<file path="config.mk">
export PLATFORM = ihp-sg13g2
export DESIGN_NAME = mult_fu
export DESIGN_NICKNAME = d
export VERILOG_FILES = /design/src/rtl/mult_fu.sv
export SDC_FILE = /design/constraint.sdc
export NUM_CORES = 1
export LEC_CHECK = 0
export ABC_CLOCK_PERIOD_IN_PS = 2700
export BUFFER_PORTS_ARGS = -buffer_cell sg13g2_buf_2
export CAP_MARGIN = 30
export CORE_MARGIN = 25
export CORE_UTILIZATION = 57
export DETAILED_ROUTE_END_ITERATION = 16
export HOLD_SLACK_MARGIN = 0.06
export PLACE_DENSITY = 0.87
export REMOVE_ABC_BUFFERS = 1
export SLEW_MARGIN = 20
export SYNTH_ARGS = -nofsm -noshare
export SYNTH_HDL_FRONTEND = slang
export SYNTH_SLANG_ARGS = --single-unit
</file>
<file path="constraint.sdc">
create_clock -name clk -period 2.7 [get_ports clk]
set_input_delay 0.54 -clock clk [delete_from_list [all_inputs] [get_ports clk]]
set_output_delay 0.54 -clock clk [all_outputs]
set_load 0.1 [all_outputs]
</file>
<file path="src/rtl/mult_fu.sv">
// mult_fu: single-issue, multi-cycle 8-bit multiply unit for the out-of-order core.
// Computes the low 8 bits of depvals[0] * depvals[1] by shift-add over eight
// cycles, then broadcasts the result on the CDB and writes the ROB in the same
// cycle once neither bus is claimed by another unit.
module mult_fu (
    input  logic            clk,
    input  logic            rst,
    input  logic            input_transmit,
    input  logic [7:0]      operand,
    input  logic [1:0][7:0] depvals,
    input  logic [7:0]      wbs,
    input  logic [7:0]      flags,
    input  logic [3:0]      robid,
    input  logic            cdb_transmit,
    output logic            cdb_transmit_out,
    output logic [3:0]      cdb_id,
    output logic [7:0]      cdb_val,
    input  logic            rob_transmit,
    output logic [3:0]      robid_out,
    output logic [7:0]      flags_out,
    output logic [7:0]      wbs_out,
    output logic [7:0]      value_out,
    output logic            rob_transmit_out,
    output logic            busy
);

    typedef enum logic [1:0] {
        S_IDLE      = 2'd0,
        S_COMPUTE   = 2'd1,
        S_BROADCAST = 2'd2
    } state_t;

    state_t      r_state;
    state_t      w_next_state;

    logic [7:0]  r_a;       // multiplicand, shifted left each iteration
    logic [7:0]  r_b;       // multiplier, shifted right each iteration
    logic [7:0]  r_acc;     // running partial product (mod 256)
    logic [2:0]  r_cnt;     // iteration counter, 0..7
    logic [7:0]  r_result;
    logic [3:0]  r_robid;
    logic [7:0]  r_wbs;
    logic [7:0]  r_flags;

    logic [7:0]  w_acc_next;
    logic        w_last_iter;
    logic        w_grant;

    // The opcode field carries nothing this unit needs.
    logic        w_unused_operand;
    assign w_unused_operand = ^operand;

    assign w_acc_next  = r_b[0] ? (r_acc + r_a) : r_acc;
    assign w_last_iter = (r_cnt == 3'd7);
    assign w_grant     = (r_state == S_BROADCAST) && !cdb_transmit && !rob_transmit;

    // State register.
    // NOTE: sequential state uses non-blocking (<=) so every flop samples
    // pre-edge values regardless of statement order.
    always_ff @(posedge clk or posedge rst) begin
        if (rst) begin
            r_state <= S_IDLE;
        end else begin
            r_state <= w_next_state;
        end
    end

    // Next-state decode: accept in IDLE, leave COMPUTE after the 8th step,
    // leave BROADCAST only in a granted cycle.
    // NOTE: the default assigned first keeps every path driven, so no latch.
    always_comb begin
        w_next_state = r_state;
        case (r_state)
            S_IDLE:      if (input_transmit) w_next_state = S_COMPUTE;
            S_COMPUTE:   if (w_last_iter)    w_next_state = S_BROADCAST;
            S_BROADCAST: if (w_grant)        w_next_state = S_IDLE;
            default:     w_next_state = S_IDLE;
        endcase
    end

    // Datapath: latch the instruction on accept, iterate shift-add in COMPUTE,
    // capture the result on the final iteration. BROADCAST holds everything.
    always_ff @(posedge clk or posedge rst) begin
        if (rst) begin
            r_a      <= '0;
            r_b      <= '0;
            r_acc    <= '0;
            r_cnt    <= '0;
            r_result <= '0;
            r_robid  <= '0;
            r_wbs    <= '0;
            r_flags  <= '0;
        end else begin
            case (r_state)
                S_IDLE: begin
                    if (input_transmit) begin
                        r_a     <= depvals[0];
                        r_b     <= depvals[1];
                        r_robid <= robid;
                        r_wbs   <= wbs;
                        r_flags <= flags;
                        r_acc   <= '0;
                        r_cnt   <= '0;
                    end
                end
                S_COMPUTE: begin
                    r_acc <= w_acc_next;
                    r_a   <= r_a << 1;
                    r_b   <= r_b >> 1;
                    r_cnt <= r_cnt + 3'd1;
                    if (w_last_iter) begin
                        r_result <= w_acc_next;
                    end
                end
                default: begin
                end
            endcase
        end
    end

    // Outputs: data straight from registers, strobes only on grant.
    assign busy             = (r_state != S_IDLE);
    assign cdb_transmit_out = w_grant;
    assign rob_transmit_out = w_grant;
    assign cdb_val          = r_result;
    assign value_out        = r_result;
    assign cdb_id           = r_robid;
    assign robid_out        = r_robid;
    assign wbs_out          = r_wbs;
    assign flags_out        = r_flags;

endmodule

</file>
<file path="ihp-sg13g2_excerpts/config.mk">
# Some lines of ihp-sg13g2/config.mk
# The design's config.mk overrides what is set with ?=.
export DONT_USE_CELLS += \
sg13g2_lgcp_1 \
sg13g2_sighold \
sg13g2_slgcp_1 \
sg13g2_dfrbp_2
export IO_PLACER_V ?= Metal2
export IO_PLACER_H ?= Metal3
export CORE_MARGIN ?= 17.5
export PLACE_DENSITY ?= 0.65
export MIN_ROUTING_LAYER    ?= Metal2
export MAX_ROUTING_LAYER    ?= Metal5
</file>
<file path="ihp-sg13g2_excerpts/tech.lef">
# Some lines of ihp-sg13g2/lef/sg13g2_tech.lef
LAYER Metal1
  TYPE ROUTING ;
  DIRECTION HORIZONTAL ;
  PITCH 0.42 ;
  WIDTH 0.16 ;
END Metal1
LAYER Metal2
  TYPE ROUTING ;
  DIRECTION VERTICAL ;
  PITCH 0.48 ;
  WIDTH 0.20 ;
END Metal2
LAYER Metal3
  TYPE ROUTING ;
  DIRECTION HORIZONTAL ;
  PITCH 0.42 ;
  WIDTH 0.20 ;
END Metal3
LAYER Metal4
  TYPE ROUTING ;
  DIRECTION VERTICAL ;
  PITCH 0.48 ;
  WIDTH 0.20 ;
END Metal4
LAYER Metal5
  TYPE ROUTING ;
  DIRECTION HORIZONTAL ;
  PITCH 0.42 ;
  WIDTH 0.20 ;
END Metal5
# Some lines of ihp-sg13g2/lef/sg13g2_stdcell.lef
SITE CoreSite
  CLASS CORE ;
  SIZE 0.48 BY 3.78 ;
END CoreSite
</file>
<file path="ihp-sg13g2_excerpts/setRC.tcl">
# Some lines of ihp-sg13g2/setRC.tcl
# kohm/um and pF/um, for estimates until the routed wires are extracted.
set_layer_rc -layer Metal2 -resistance 2.53519E-03 -capacitance 1.69121E-04
set_layer_rc -layer Metal3 -resistance 1.54329E-03 -capacitance 1.82832E-04
set_layer_rc -layer Metal4 -resistance 6.31424E-04 -capacitance 1.66454E-04
set_layer_rc -layer Metal5 -resistance 6.84051E-04 -capacitance 8.57431E-05
set_wire_rc -signal -resistance 2.07259E-03 -capacitance 1.73072E-04
set_wire_rc -clock -resistance 2.48603E-03 -capacitance 1.44812E-04
</file>
<file path="ihp-sg13g2_excerpts/cells.lib">
/* Parts of the Liberty data used for synthesis and timing (excerpt, values as in the source). It
   holds, for a selection of cell families, the type with the most total area after synthesis of run
   1. Some cells of the worst setup path after synthesis of run 1 are included. Delay tables are
   given for some arcs of that path. Everything else is left out. */
/* ihp-sg13g2/lib/sg13g2_stdcell_typ_1p20V_25C.lib */
library (sg13g2_stdcell_typ_1p20V_25C) {
  delay_model : table_lookup;
  capacitive_load_unit (1,pf);
  leakage_power_unit : "1pW";
  time_unit : "1ns";
  voltage_unit : "1V";
  input_threshold_pct_fall : 50;
  input_threshold_pct_rise : 50;
  nom_temperature : 25;
  nom_voltage : 1.2;
  output_threshold_pct_fall : 50;
  output_threshold_pct_rise : 50;
  slew_lower_threshold_pct_fall : 20;
  slew_lower_threshold_pct_rise : 20;
  slew_upper_threshold_pct_fall : 80;
  slew_upper_threshold_pct_rise : 80;
  operating_conditions (sg13g2_stdcell_typ_1p20V_25C) {
    process : 1;
    temperature : 25;
    voltage : 1.2;
  }
  lu_table_template (TIMING_DELAY_7x7ds1) {
    variable_1 : input_net_transition;
    variable_2 : total_output_net_capacitance;
  }
  cell (sg13g2_buf_1) {
    area : 7.2576;
    pin (X) {
      direction : "output";
      function : "A";
      timing () {
        related_pin : "A";
        timing_sense : positive_unate;
        timing_type : combinational;
        cell_fall (TIMING_DELAY_7x7ds1) {
          index_1 ("0.0186, 0.0966, 0.174, 0.3294, 0.6408, 1.263, 2.5074");
          index_2 ("0.001, 0.0234, 0.039, 0.0648, 0.108, 0.18, 0.3");
          values ( \
            "0.0526983, 0.107891, 0.142774, 0.200168, 0.296146, 0.455843, 0.722237", \
            "0.0854813, 0.142136, 0.177085, 0.234525, 0.330515, 0.491617, 0.756459", \
            "0.105421, 0.163464, 0.198522, 0.256115, 0.352066, 0.511884, 0.778005", \
            "0.132725, 0.194589, 0.229552, 0.287209, 0.383192, 0.54323, 0.809102", \
            "0.16867, 0.237272, 0.27227, 0.32979, 0.425438, 0.585066, 0.851331", \
            "0.212305, 0.292907, 0.329177, 0.387075, 0.482603, 0.641712, 0.908017", \
            "0.262584, 0.362418, 0.402889, 0.463657, 0.559591, 0.719389, 0.985341" \
          );
        }
      }
    }
    pin (A) {
      direction : "input";
      capacitance : 0.00226339;
      rise_capacitance : 0.00229273;
      fall_capacitance : 0.00223405;
    }
  }
  cell (sg13g2_dfrbpq_1) {
    area : 48.9888;
    cell_leakage_power : 510.516;
    pin (Q) {
      direction : "output";
      function : "IQ";
      timing () {
        related_pin : "CLK";
        timing_sense : non_unate;
        timing_type : rising_edge;
        cell_fall (TIMING_DELAY_7x7ds1) {
          index_1 ("0.0186, 0.0966, 0.174, 0.3294, 0.6408, 1.263, 2.5074");
          index_2 ("0.001, 0.0234, 0.039, 0.0648, 0.108, 0.18, 0.3");
          values ( \
            "0.154285, 0.209118, 0.243731, 0.300859, 0.396453, 0.555453, 0.820278", \
            "0.191894, 0.246853, 0.281603, 0.338701, 0.434144, 0.593605, 0.857955", \
            "0.217177, 0.272107, 0.306819, 0.363899, 0.459339, 0.618299, 0.883161", \
            "0.253708, 0.308658, 0.343414, 0.400468, 0.495945, 0.654813, 0.919667", \
            "0.304544, 0.359502, 0.394272, 0.451322, 0.546755, 0.705678, 0.97054", \
            "0.373717, 0.428682, 0.463415, 0.520528, 0.615938, 0.774976, 1.03977", \
            "0.460282, 0.51517, 0.549932, 0.607023, 0.702482, 0.861511, 1.12629" \
          );
        }
      }
    }
    pin (CLK) {
      direction : "input";
      capacitance : 0.00276968;
      rise_capacitance : 0.00296935;
      fall_capacitance : 0.00253673;
    }
    pin (D) {
      direction : "input";
      capacitance : 0.00141962;
      rise_capacitance : 0.00140953;
      fall_capacitance : 0.00142972;
    }
    pin (RESET_B) {
      direction : "input";
      capacitance : 0.00508666;
      rise_capacitance : 0.00509659;
      fall_capacitance : 0.00507838;
    }
    ff (IQ,IQN) {
      clear : "RESET_B'";
      clocked_on : "CLK";
      next_state : "D";
    }
  }
  cell (sg13g2_mux2_1) {
    area : 18.144;
    cell_leakage_power : 246.339;
    pin (X) {
      direction : "output";
      function : "(!S*A0)+(S*A1)";
    }
    pin (A0) {
      direction : "input";
      capacitance : 0.00278055;
      rise_capacitance : 0.00282301;
      fall_capacitance : 0.00273808;
    }
    pin (A1) {
      direction : "input";
      capacitance : 0.00288461;
      rise_capacitance : 0.0029269;
      fall_capacitance : 0.00284232;
    }
    pin (S) {
      direction : "input";
      capacitance : 0.00505031;
      rise_capacitance : 0.00509659;
      fall_capacitance : 0.00500403;
    }
  }
  cell (sg13g2_nand2_1) {
    area : 7.2576;
    cell_leakage_power : 81.2456;
    pin (Y) {
      direction : "output";
      function : "!(A*B)";
    }
    pin (A) {
      direction : "input";
      capacitance : 0.00288593;
      rise_capacitance : 0.00292764;
      fall_capacitance : 0.00284422;
    }
    pin (B) {
      direction : "input";
      capacitance : 0.00297812;
      rise_capacitance : 0.00309603;
      fall_capacitance : 0.0028602;
    }
  }
  cell (sg13g2_nor3_1) {
    area : 9.072;
    pin (Y) {
      direction : "output";
      function : "!(A+B+C)";
      timing () {
        related_pin : "C";
        timing_sense : negative_unate;
        timing_type : combinational;
        cell_rise (TIMING_DELAY_7x7ds1) {
          index_1 ("0.0186, 0.0966, 0.174, 0.3294, 0.6408, 1.263, 2.5074");
          index_2 ("0.001, 0.0234, 0.039, 0.0648, 0.108, 0.18, 0.3");
          values ( \
            "0.05497, 0.255903, 0.392517, 0.618077, 0.995398, 1.62475, 2.67217", \
            "0.079928, 0.28532, 0.42247, 0.648649, 1.02742, 1.6559, 2.70405", \
            "0.0963977, 0.315647, 0.452484, 0.678887, 1.0568, 1.68655, 2.73439", \
            "0.11943, 0.375461, 0.516709, 0.74326, 1.12112, 1.75048, 2.79877", \
            "0.152682, 0.473243, 0.633798, 0.873176, 1.25466, 1.88333, 2.93113", \
            "0.200094, 0.611651, 0.809913, 1.09075, 1.50509, 2.14683, 3.19143", \
            "0.268871, 0.802406, 1.05985, 1.41127, 1.91209, 2.6306, 3.7215" \
          );
        }
      }
    }
    pin (A) {
      direction : "input";
      capacitance : 0.00301098;
      rise_capacitance : 0.00297013;
      fall_capacitance : 0.00305182;
    }
    pin (B) {
      direction : "input";
      capacitance : 0.00302226;
      rise_capacitance : 0.00301265;
      fall_capacitance : 0.00303188;
    }
    pin (C) {
      direction : "input";
      capacitance : 0.00289876;
      rise_capacitance : 0.00297618;
      fall_capacitance : 0.00282134;
    }
  }
  cell (sg13g2_o21ai_1) {
    area : 9.072;
    cell_leakage_power : 126.64;
    pin (Y) {
      direction : "output";
      function : "!((A1+A2)*B1)";
    }
    pin (A1) {
      direction : "input";
      capacitance : 0.00337155;
      rise_capacitance : 0.00346418;
      fall_capacitance : 0.00327892;
    }
    pin (A2) {
      direction : "input";
      capacitance : 0.0033406;
      rise_capacitance : 0.00352754;
      fall_capacitance : 0.00315366;
    }
    pin (B1) {
      direction : "input";
      capacitance : 0.00320963;
      rise_capacitance : 0.00329962;
      fall_capacitance : 0.00311964;
    }
  }
}
</file>
## Yosys cells after proc, flatten, opt, wreduce, memory -nomap -nowiden

Cells that the tools add are included.

| operators by class | value |
|---|---|
| add/sub/neg operators | 2 |
| equality and inequality tests | 6 |
| muxes and demuxes | 13 |
| reduce and logical (&&, ||, !) cells | 11 |

Operators with widths:

| kind | number |
|---|---|
| $pmux W8 S2 | 3 |
| $mux W8 | 4 |
| $add A8 B8 Y8 | 1 |
| $mux W2 | 3 |
| $ne A2 B2 Y1 const B | 3 |
| $pmux W2 S3 | 1 |
| $pmux W3 S2 | 1 |
| $reduce_and A2 Y1 | 3 |
| $reduce_bool A2 Y1 | 2 |
| $add A3 B1 Y3 const B | 1 |
| $eq A3 B3 Y1 const B | 1 |
| $mux W3 | 1 |
| $reduce_and A3 Y1 | 1 |
| $eq A2 B1 Y1 const B | 1 |
| $eq A2 B2 Y1 const B | 1 |
| $logic_and A1 B1 Y1 | 2 |
| $logic_not A1 Y1 | 2 |
| $logic_not A2 Y1 | 1 |

| storage, ports and cells | value |
|---|---|
| output and inout bits | 43 |
| input port bits | 49 |
| flip-flop bits (word level) | 57 |
| logic and storage cells | 41 |

## Logic depth before layout (Yosys ltp)

Gate-level depths: netlist of run 1.

| depth | value |
|---|---|
| depth in word-level cells | 5 |
| gate-level depth with buffers | 8 |
| gate-level depth less buffers | 7 |

## Worst setup path before layout of run 1

OpenSTA, ideal clock, no wires.

| timing path | value |
|---|---|
| path type | register to output |
| from | register r_state[0] |
| to | output port rob_transmit_out |
| required time | 2.160 ns |
| cell stages (with the launch flop) | 6 |
| path buffers | 3 |
| data arrival time | 2.046 ns |
| slack | 0.114 ns |
| cell sequence | dfrbpq_1 > buf_1 > buf_1 > nand2b_1 > nor3_1 > buf_1 |

| on the way | value |
|---|---|
| cells in the longest elaborated chain, start to end | 3 |

Ends and longest elaborated chain:

| element | line | source |
|---|---|---|
| start: declaration | 33 | `state_t r_state;` |
| start signal: assignment | 64 | `r_state <= w_next_state;` |
| $eq A2 B2 Y1 | 55 | `assign w_grant = (r_state == S_BROADCAST) && !cdb_transmit && !rob_transmit;` |
| $logic_and A1 B1 Y1 (2 in series) | 55 |  |
| end: declaration | 23 | `output logic rob_transmit_out,` |

Every way passes these cells.

## Worst setup path in the final report of run 1

| timing path | value |
|---|---|
| from | register r_state[1] |
| to | output port rob_transmit_out |

Same word-level chain as after synthesis.

## Cells and area after synthesis of run 1, for the excerpt's cell types

Instances and area:

| library cell | number | area of all instances (µm²) |
|---|---|---|
| dfrbpq_1 | 57 | 2792.4 |
| mux2_1 | 23 | 417.3 |
| o21ai_1 | 38 | 344.7 |
| nand2_1 | 43 | 312.1 |
| buf_1 | 26 | 188.7 |
| nor3_1 | 7 | 63.5 |
| other types (24) | 116 | 1197.1 |
| total | 310 | 5315.8 |

## Slew, load and delay along the worst setup path after synthesis of run 1

OpenSTA, ideal clock, no wires.

| launch | value |
|---|---|
| path type | register to output |
| launch clock arrival | 0.0000 ns |

Arc by arc:

| library cell | pins | transitions | input transition (ns) | fanout | load (pF) | cell delay (ns) | output arrival (ns) |
|---|---|---|---|---|---|---|---|
| dfrbpq_1 | CLK->Q | rise->fall | 0.0000 | 3 | 0.0084 | 0.1633 | 0.1633 |
| buf_1 | A->X | fall->fall | 0.0356 | 10 | 0.0273 | 0.1240 | 0.2873 |
| buf_1 | A->X | fall->fall | 0.0915 | 10 | 0.0288 | 0.1520 | 0.4393 |
| nand2b_1 | A_N->Y | fall->fall | 0.0964 | 2 | 0.0060 | 0.1162 | 0.5555 |
| nor3_1 | C->Y | fall->rise | 0.0616 | 2 | 0.1023 | 0.9631 | 1.5186 |
| buf_1 | A->X | rise->rise | 1.2741 | 1 | 0.1000 | 0.5276 | 2.0462 |

| end of the path | value |
|---|---|
| data arrival time | 2.0462 ns |
| required time | 2.1600 ns |
| slack | 0.1138 ns |

==> metrics, run 1 <==
Area growth syn-to-layout 21.6%; Place WS 809 ps; H-tree depth 4; all-layer global routing usage 7.17%; worst slew pin tran 420 ps; Hold Vio Cnt, Final 0; Slew Limit Headroom 83.3%; maximum vdd drop 6970 uV; total congestion overflow 0; register area share after synthesis 52.5%; Max FO, Critical Path 7; # Max-Cap Violations 0; worst r2r src r_a[1]; fin. max-slew vios 0; Hold EP r_b[3]; Top-Level Pins 92; register area 2790 um2; CTS tree built; mux share of post-synthesis cell area 7.85%; Syn Inst Count 310; die area 21500 um2; vias after detailed routing 2501; slowest cell delay on critical path 260 ps; first-pass GRT wire length 16900 um; Final TNS setup 0 ps; max-fanout violation count 1; Top FF cell, synth dfrbpq_1; Final nets 460; worst path buffer plus inverter count 2; RSZ-0062 raised after global routing false; Routed WL 11100 um; final setup vio count 0; Post-Synthesis Cell Area 5320 um2; worst hold start r_b[3]; post-synthesis register bit count 57; Sw Share 41.3%; Pre-antenna DRT Iters 4; simple-gate area share of the yosys netlist 17.7%; Logic pwr share 43.7%; Sequential Power Share 40.8%; area of the multi-input gates 2240 um2; Starting Density 58.6%; reg2reg end r_acc[6]; Clk Latency, worst-skew pair 330 ps; First DRT Iteration DRCs 165; XOR/XNOR share of the synthesized area 3.00%; Fillers 399; largest family of logic cells by synthesized area simple AND/OR/NAND/NOR gates; Worst Path Arrival 1250 ps; layout cell share with drive strength beyond 1 24.5%; ANT cells 0; # hold bufs at CTS 0; Worst-path clk slew 30 ps; critical path launch point type register; R2R depth 7; Clock Tree Buf Depth 2; Tcrit/Tclk final 66.3%; NetSw 1.87 mW; Setup Buffers After CTS 0; LEAKAGE 212 nW; vias in the first global route 2449; Int Pwr 2.65 mW; CP Class register to output pin; post_cts resized 0; TritonCTS Buffers 17; initial antenna violation count 0; WL per Instance 26.7 um; drt drc 0; Synth cell types 30; setup slack after layout 911 ps; crit end category output pin; die width 147 um; hpwl dp 8810 um; core area 9070 um2; CTS sink cnt 57; final core area utilization 71.3%; complex-gate fraction of the synthesized area 13.5%; FMAX 559 MHz; DR vias/cell 6.01; clock power share 15.5%; total number of yosys warnings 1; pwr dens 699 nW/um2; crit-path cells buf_1 > nand2b_1 > nor3_1 > buf_2; Root Buffer Master buf_4; Worst EP required 2160 ps; min cycle time layout 1790 ps; syn avg cell area 17.1 um2; Buffers on Ports 83; hold path depth 2; Tap Count 0; failing checks fanout limit; GPL Wtd Cong 0.492; Antenna Violating Nets Remaining 0; clk_skew 2.88 ps; FP Rows 25; R2R setup slack 1100 ps; die height 147 um; status finished with violations; largest net degree at the start of global routing 17; crit-path leading delay family buffers and inverters; Hold Crit Class register to register; slowest CP cell buf_2
worst register-to-register path, stage by stage, from the launching register on:
cell and delay (ps):
dfrbpq_1 230, a22oi_1 170, or4_1 300, a221oi_1 210, or3_1 140, nand3_1 170, a21o_1 170, a21o_1 110
sequential cells by signal (all words and copies together) (netlist names):
name       cells
r_b            8
r_a            8
r_state        2
cdb_val        8
cdb_id         4
r_cnt          3
flags_out      8
r_acc          8
wbs_out        8
cell families after synthesis:
| logic type | Yosys count |
|---|---|
| DFF | 57 |
| buffers and inverters | 38 |
| xor gates and xnor gates | 11 |
| and+or+nand+nor | 110 |
| AOI/OAI and AO/OA | 71 |
| muxes | 23 |
synth_stat cells, drive strengths merged (5+ instances only):
cell    instances  share of area, %
dfrbpq         57                53
nand2          43               5.9
o21ai          38               6.5
buf            29               4.4
mux2           23               7.9
nor2           15               2.0
a21oi          11               2.0
a22oi          10               2.0
nor2b          10               1.7
and2            9               1.5
inv             9              0.92
a21o            8               1.9
nor3            7               1.2
nand3           6               1.0
xor2            6               1.6
xnor2           5               1.4
through the flow:
step | cells | power (mW) | hold slack, ps | cell area (um2)
4_1_cts | 416 | 4.54 | 287 | 6470
3_5_place_dp | 392 | 3.83 | 280 | 6040
6_report | 416 | 4.52 | 283 | 6470
2_1_floorplan | 281 | 3.38 | 261 | 5080
5_1_grt | 416 | 4.71 | 305 | 6470
3_3_place_gp | 392 | 3.77 | 271 | 6040
power by group through the flow:
stage	combinational, mW	clock (mW)	sequential, mW
after global placement	1.93	0	1.84
after CTS	1.98	0.706	1.85
after floorplan	0.638	0	2.74
after global routing	2.08	0.749	1.88
final	1.98	0.700	1.85
after detailed placement	1.98	0	1.86
worst max-delay path by stage:
stage | to | slack [ps] | from | cells after the start
CTS | cdb_transmit_out | 890 | r_state[1] | 4
global route | cdb_transmit_out | 830 | r_state[1] | 4
global placement | wbs_out[3] | 850 | input_transmit | 5
finish | rob_transmit_out | 910 | r_state[1] | 4
detailed placement | wbs_out[7] | 810 | input_transmit | 5
floorplan | cdb_transmit_out | -190 | cdb_transmit | 1
area by class of cell:
type / count / area share (%)
sequential: 57 / 43.2
multi-input combinational: 215 / 34.6
timing repair buffer: 111 / 14.8
clock buffer: 17 / 6.06
inverter: 9 / 0.758
clock inverter: 7 / 0.589
metal layers:
metal	share of wire, %	global-route usage (%)	vias up	wire (um)
Metal4	3.9	0	0	436
Metal3	36	9.16	74	3970
Metal1	-	-	1310	-
Metal2	60	21.0	1117	6710
Metal5	0	0	-	0
cells in the final DEF, fill, tap and decap left out:
cell type,instances
a21o_1,8
a21oi_1,10
a21oi_2,1
a221oi_1,4
a22oi_1,10
and2_1,9
and3_1,1
buf_1,28
buf_2,83
buf_4,1
buf_8,16
dfrbpq_1,57
inv_1,16
mux2_1,23
nand2_1,43
nand2b_1,2
nand3_1,6
nand3b_1,3
nand4_1,3
nor2_1,15
nor2b_1,10
nor3_1,7
nor4_1,1
o21ai_1,38
or2_1,4
or3_1,2
or3_2,1
or4_1,3
xnor2_1,5
xor2_1,6
Power figures use the tool's default switching activity.
==> run 2, diff against run 1 <==
--- a/config.mk
+++ b/config.mk
@@ -5,14 +5,14 @@
 export SDC_FILE = /design/constraint.sdc
 export NUM_CORES = 1
 export LEC_CHECK = 0
-export ABC_CLOCK_PERIOD_IN_PS = 2700
+export ABC_CLOCK_PERIOD_IN_PS = 1800
 export BUFFER_PORTS_ARGS = -buffer_cell sg13g2_buf_2
 export CAP_MARGIN = 30
 export CORE_MARGIN = 25
-export CORE_UTILIZATION = 57
+export CORE_UTILIZATION = 53
 export DETAILED_ROUTE_END_ITERATION = 16
 export HOLD_SLACK_MARGIN = 0.06
-export PLACE_DENSITY = 0.87
+export PLACE_DENSITY = 0.82
 export REMOVE_ABC_BUFFERS = 1
 export SLEW_MARGIN = 20
 export SYNTH_ARGS = -nofsm -noshare
==> constraint.sdc (replaced) <==
create_clock -name clk -period 1.8 [get_ports clk]
set_input_delay 0.36 -clock clk [delete_from_list [all_inputs] [get_ports clk]]
set_output_delay 0.36 -clock clk [all_outputs]
set_load 0.1 [all_outputs]
==> run 2 against run 1 <==
The run still ends with fanout limit unresolved. Critical path depth unchanged. Sequential power up 49%. Die area up 4.9%. Clock power up 49%. Core utilization down 4.4 points. Critical endpoint is now cdb_transmit_out. Largest cell class unchanged. Largest power group unchanged. Highest routed layer unchanged.
==> metrics, run 2 (same netlist as run 1, synthesis figures left out) <==
Worst Path Arrival 1270 ps; hold path depth 3; final setup vio count 0; CTS sink cnt 57; crit path launch r_state[1]; R2R depth 7; Routed WL 10900 um; worst hold start depvals[15]; drt drc 0; die area 22500 um2; placed cells 400; slowest cell delay on critical path 270 ps; FMAX 615 MHz; reg2reg end r_acc[6]; fin. max-slew vios 0; initial antenna violation count 0; Buffers on Ports 83; Top-Level Pins 92; Area growth syn-to-layout 22.8%; vias in the first global route 2551; min cycle time layout 1630 ps; Non-Filler Instances 424; Finished Cell Area 6530 um2; ANT cells 0; LEAKAGE 248 nW; final core area utilization 66.9%; Slew Limit Headroom 83.4%; hpwl dp 8730 um; worst r2r src r_a[1]; Metal2 WL 6550 um; Worst EP required 1440 ps; FP Rows 26; TritonCTS Buffers 17; Max FO, Critical Path 7; R2R setup slack 280 ps; all-layer global routing usage 6.86%; First DRT Iteration DRCs 112; WL Metal3 4120 um; RSZ-0062 raised after global routing false; Tcrit/Tclk final 90.3%; maximum vdd drop 18100 uV; largest net degree at the start of global routing 17; Clock Tree Buf Depth 2; worst hold slack 206 ps; Area after DPL 6100 um2; Antenna Violating Nets Remaining 0; Root Buffer Master buf_4; max-fanout violation count 1; H-tree depth 4; Fillers 466; worst slew pin tran 416 ps; Final nets 468; crit-path cells buf_1 > nand2b_1 > nor3_1 > buf_2; clk_skew 3.97 ps; DR vias/cell 5.89; Pre-antenna DRT Iters 4; vias after detailed routing 2498; GPL Wtd Cong 0.509; most frequent cells in the layout 85 x buf_2, 57 x dfrbpq_1, 43 x nand2_1; crit end category output pin; # hold bufs at CTS 0; CTS tree built; die height 150 um; Hold Vio Cnt, Final 0; status finished with violations; Worst-path clk slew 30 ps; WL per Instance 25.8 um; # Max-Cap Violations 0; Final TNS setup 0 ps; pwr dens 1040 nW/um2; CP Class register to output pin; slowest CP cell dfrbpq_1; layout cell share with drive strength beyond 1 24.5%; post_cts resized 0; core area 9770 um2; most common cell after layout, fill and taps aside buf_2; Starting Density 54.4%; Setup Buffers After CTS 0; Hold EP r_b[7]; first-pass GRT wire length 16900 um; Clk Latency, worst-skew pair 320 ps; Hold Crit Class primary input to register; failing checks fanout limit; die width 150 um; Metal4 routed WL 267 um; critical path launch point type register; total congestion overflow 0; Tap Count 0
## run 2: changes by cell type in the layout (fill, tap and decap cells not counted)
cell and change:
buf_1 +6, buf_2 +2
## run 2: routing by layer
layer | track usage [%] | share of wire [%] | vias up
Metal1 | - | - | 1331
Metal3 | 9.11 | 38 | 46
Metal5 | 0 | 0 | -
Metal4 | 0 | 2.4 | 0
Metal2 | 19.6 | 60 | 1121
## run 2: metrics by stage
step / power [mW] / setup slack (ps)
after floorplan: 5.06 / -798
after global routing: 7.11 / 96.8
after global placement: 5.69 / 311
after CTS: 6.82 / 167
final: 6.78 / 174
after detailed placement: 5.76 / 286
## run 2: critical path: cells and delay by family, from the launching register on
family | cells | cell delay, ps
and+or+nand+nor | 2 | 240
DFF | 1 | 270
buffers and inverters | 2 | 430
## run 2: worst max path at each step
stage,depth (start not counted),endpoint,slack (ps)
after CTS,4,cdb_transmit_out,170
after detailed placement,8,r_acc[6],290
after global routing,4,cdb_transmit_out,100
after global placement,8,r_acc[6],310
final,4,cdb_transmit_out,170
after floorplan,2,cdb_transmit_out,-800
## run 2: power by group
| part | switching (mW) | internal (mW) | total (mW) |
|---|---|---|---|
| Combinational | 2.14 | 0.831 | 2.97 |
| Sequential | 0.279 | 2.49 | 2.76 |
| Clock | 0.363 | 0.679 | 1.04 |
## run 2: layout make-up
cell class                      instances  area (um2)  share of cell area [%]
Multi-Input combinational cell        215        2240                    34.3
Timing Repair Buffer                  119        1020                    15.6
Clock inverter                          7        38.1                   0.584
Inverter                                9        49.0                   0.750
Clock buffer                           17         392                    6.00
Sequential cell                        57        2790                    42.8
==> run 3, diff against run 2 <==
--- a/config.mk
+++ b/config.mk
@@ -12,7 +12,7 @@
 export CORE_UTILIZATION = 53
 export DETAILED_ROUTE_END_ITERATION = 16
 export HOLD_SLACK_MARGIN = 0.06
-export PLACE_DENSITY = 0.82
+export PLACE_DENSITY_LB_ADDON = 0.08
 export REMOVE_ABC_BUFFERS = 1
 export SLEW_MARGIN = 20
 export SYNTH_ARGS = -nofsm -noshare
==> run 3 against run 2 <==
Via count shrank 2.6%. Sequential cell count unchanged. Wire length shrank 3.5%. Hold slack about the same. Global-route usage fell by 0.16 points. Non-clock buffer count fell by 6. Sequential share of layout area increased by 0.24 points. Critical endpoint is now r_acc[6]. The flow still finishes with violations (fanout limit). Final cell count fell by 1.4%. Highest routed layer is now Metal5. First-iteration DRC count is 0.89% higher. Power fell by 0.49%.
==> metrics, run 3 (same netlist as run 1, synthesis figures left out) <==
die width 150 um; Max FO, Critical Path 6; LEAKAGE 243 nW; worst hold start depvals[15]; maximum vdd drop 9820 uV; failing checks fanout limit; R2R depth 7; initial antenna violation count 0; FP Rows 26; Tap Count 0; Worst EP required 2010 ps; Buffers on Ports 83; # Max-Cap Violations 0; First DRT Iteration DRCs 113; core area 9770 um2; pwr dens 1040 nW/um2; crit end category register; total congestion overflow 0; Hold Crit Class primary input to register; hold path depth 3; Tcrit/Tclk final 84.1%; FMAX 661 MHz; Area growth syn-to-layout 22.1%; Worst Path Arrival 1720 ps; Root Buffer Master buf_4; R2R setup slack 290 ps; Setup Buffers After CTS 0; WL per Instance 25.2 um; clk_skew 2.89 ps; worst r2r src r_a[1]; # hold bufs at CTS 0; Place WS 261 ps; vias after detailed routing 2434; Routed WL 10500 um; H-tree depth 4; Antenna Violating Nets Remaining 0; status finished with violations; CTS tree built; first-pass GRT wire length 16300 um; Starting Density 54.4%; fin. max-slew vios 0; vias in the first global route 2500; most frequent cells in the layout 89 x buf_2, 57 x dfrbpq_1, 43 x nand2_1; drt drc 0; DR vias/cell 5.82; die height 150 um; Top-Level Pins 92; CTS sink cnt 57; layout cell share with drive strength beyond 1 25.8%; Slew Limit Headroom 88.5%; hpwl dp 8110 um; final setup vio count 0; Hold Vio Cnt, Final 0; CP Class register to register; critical path launch point type register; post_cts resized 0; RSZ-0062 raised after global routing false; Fillers 500; Final TNS setup 0 ps; Worst-path clk slew 30 ps; Hold EP r_b[7]; reg2reg end r_acc[6]; ANT cells 0; setup slack after layout 286 ps; largest net degree at the start of global routing 17; max-fanout violation count 1; die area 22500 um2; Final nets 462; worst slew pin tran 289 ps; Clk Latency, worst-skew pair 330 ps; min cycle time layout 1510 ps; GPL Wtd Cong 0.515; most common cell after layout, fill and taps aside buf_2; worst hold slack 206 ps; TritonCTS Buffers 17; Clock Tree Buf Depth 2; all-layer global routing usage 6.70%; Pre-antenna DRT Iters 4
==> run 3: final cells by class <==
| cell class | instances | area [um2] | area share, % |
|---|---|---|---|
| repair buffers | 113 | 982 | 15.1 |
| clock buffers | 17 | 392 | 6.04 |
| flip-flops and latches | 57 | 2790 | 43.0 |
| clock inverters | 7 | 38.1 | 0.587 |
| inverters | 9 | 49.0 | 0.755 |
| multi-input cells | 215 | 2240 | 34.5 |
==> run 3: per-layer routing <==
layer,track usage (%),wire length (um),vias to the layer above
Metal1,-,-,1317
Metal2,17.4,5890,1063
Metal3,10.2,4470,52
Metal4,0,179,2
Metal5,0,12,-
==> run 3: worst max path at each step <==
stage | start | end | slack, ps | depth (start not counted)
finish | r_a[1] | r_acc[6] | 290 | 7
global route | r_a[1] | r_acc[6] | 180 | 7
CTS | r_a[1] | r_acc[6] | 290 | 7
detailed placement | input_transmit | cdb_id[0] | 260 | 5
global placement | input_transmit | wbs_out[3] | 300 | 5
floorplan | r_state[0] | cdb_transmit_out | -800 | 2
==> run 3: critical path, cell delays in order (launching register included) <==
cell and delay, ps:
dfrbpq_1 230, a22oi_1 150, or4_1 290, a221oi_1 200, or3_1 130, nand3_1 130, a21o_1 150, a21o_1 110
==> run 3: report_power, final <==
group          switching, mW  internal [mW]
clock network          0.379          0.679
logic                   2.11          0.821
registers              0.275           2.48
total                   2.76           3.98
==> run 3: stage by stage <==
stage | instances | total power [mW] | utilization (%) | cell area, um2
2_1_floorplan | 281 | 5.06 | - | 5080
3_5_place_dp | 394 | 5.73 | 62.1 | 6060
3_3_place_gp | 394 | 5.67 | 62.1 | 6060
5_1_grt | 418 | 7.09 | 66.5 | 6490
6_report | 418 | 6.75 | 66.5 | 6490
4_1_cts | 418 | 6.80 | 66.5 | 6490
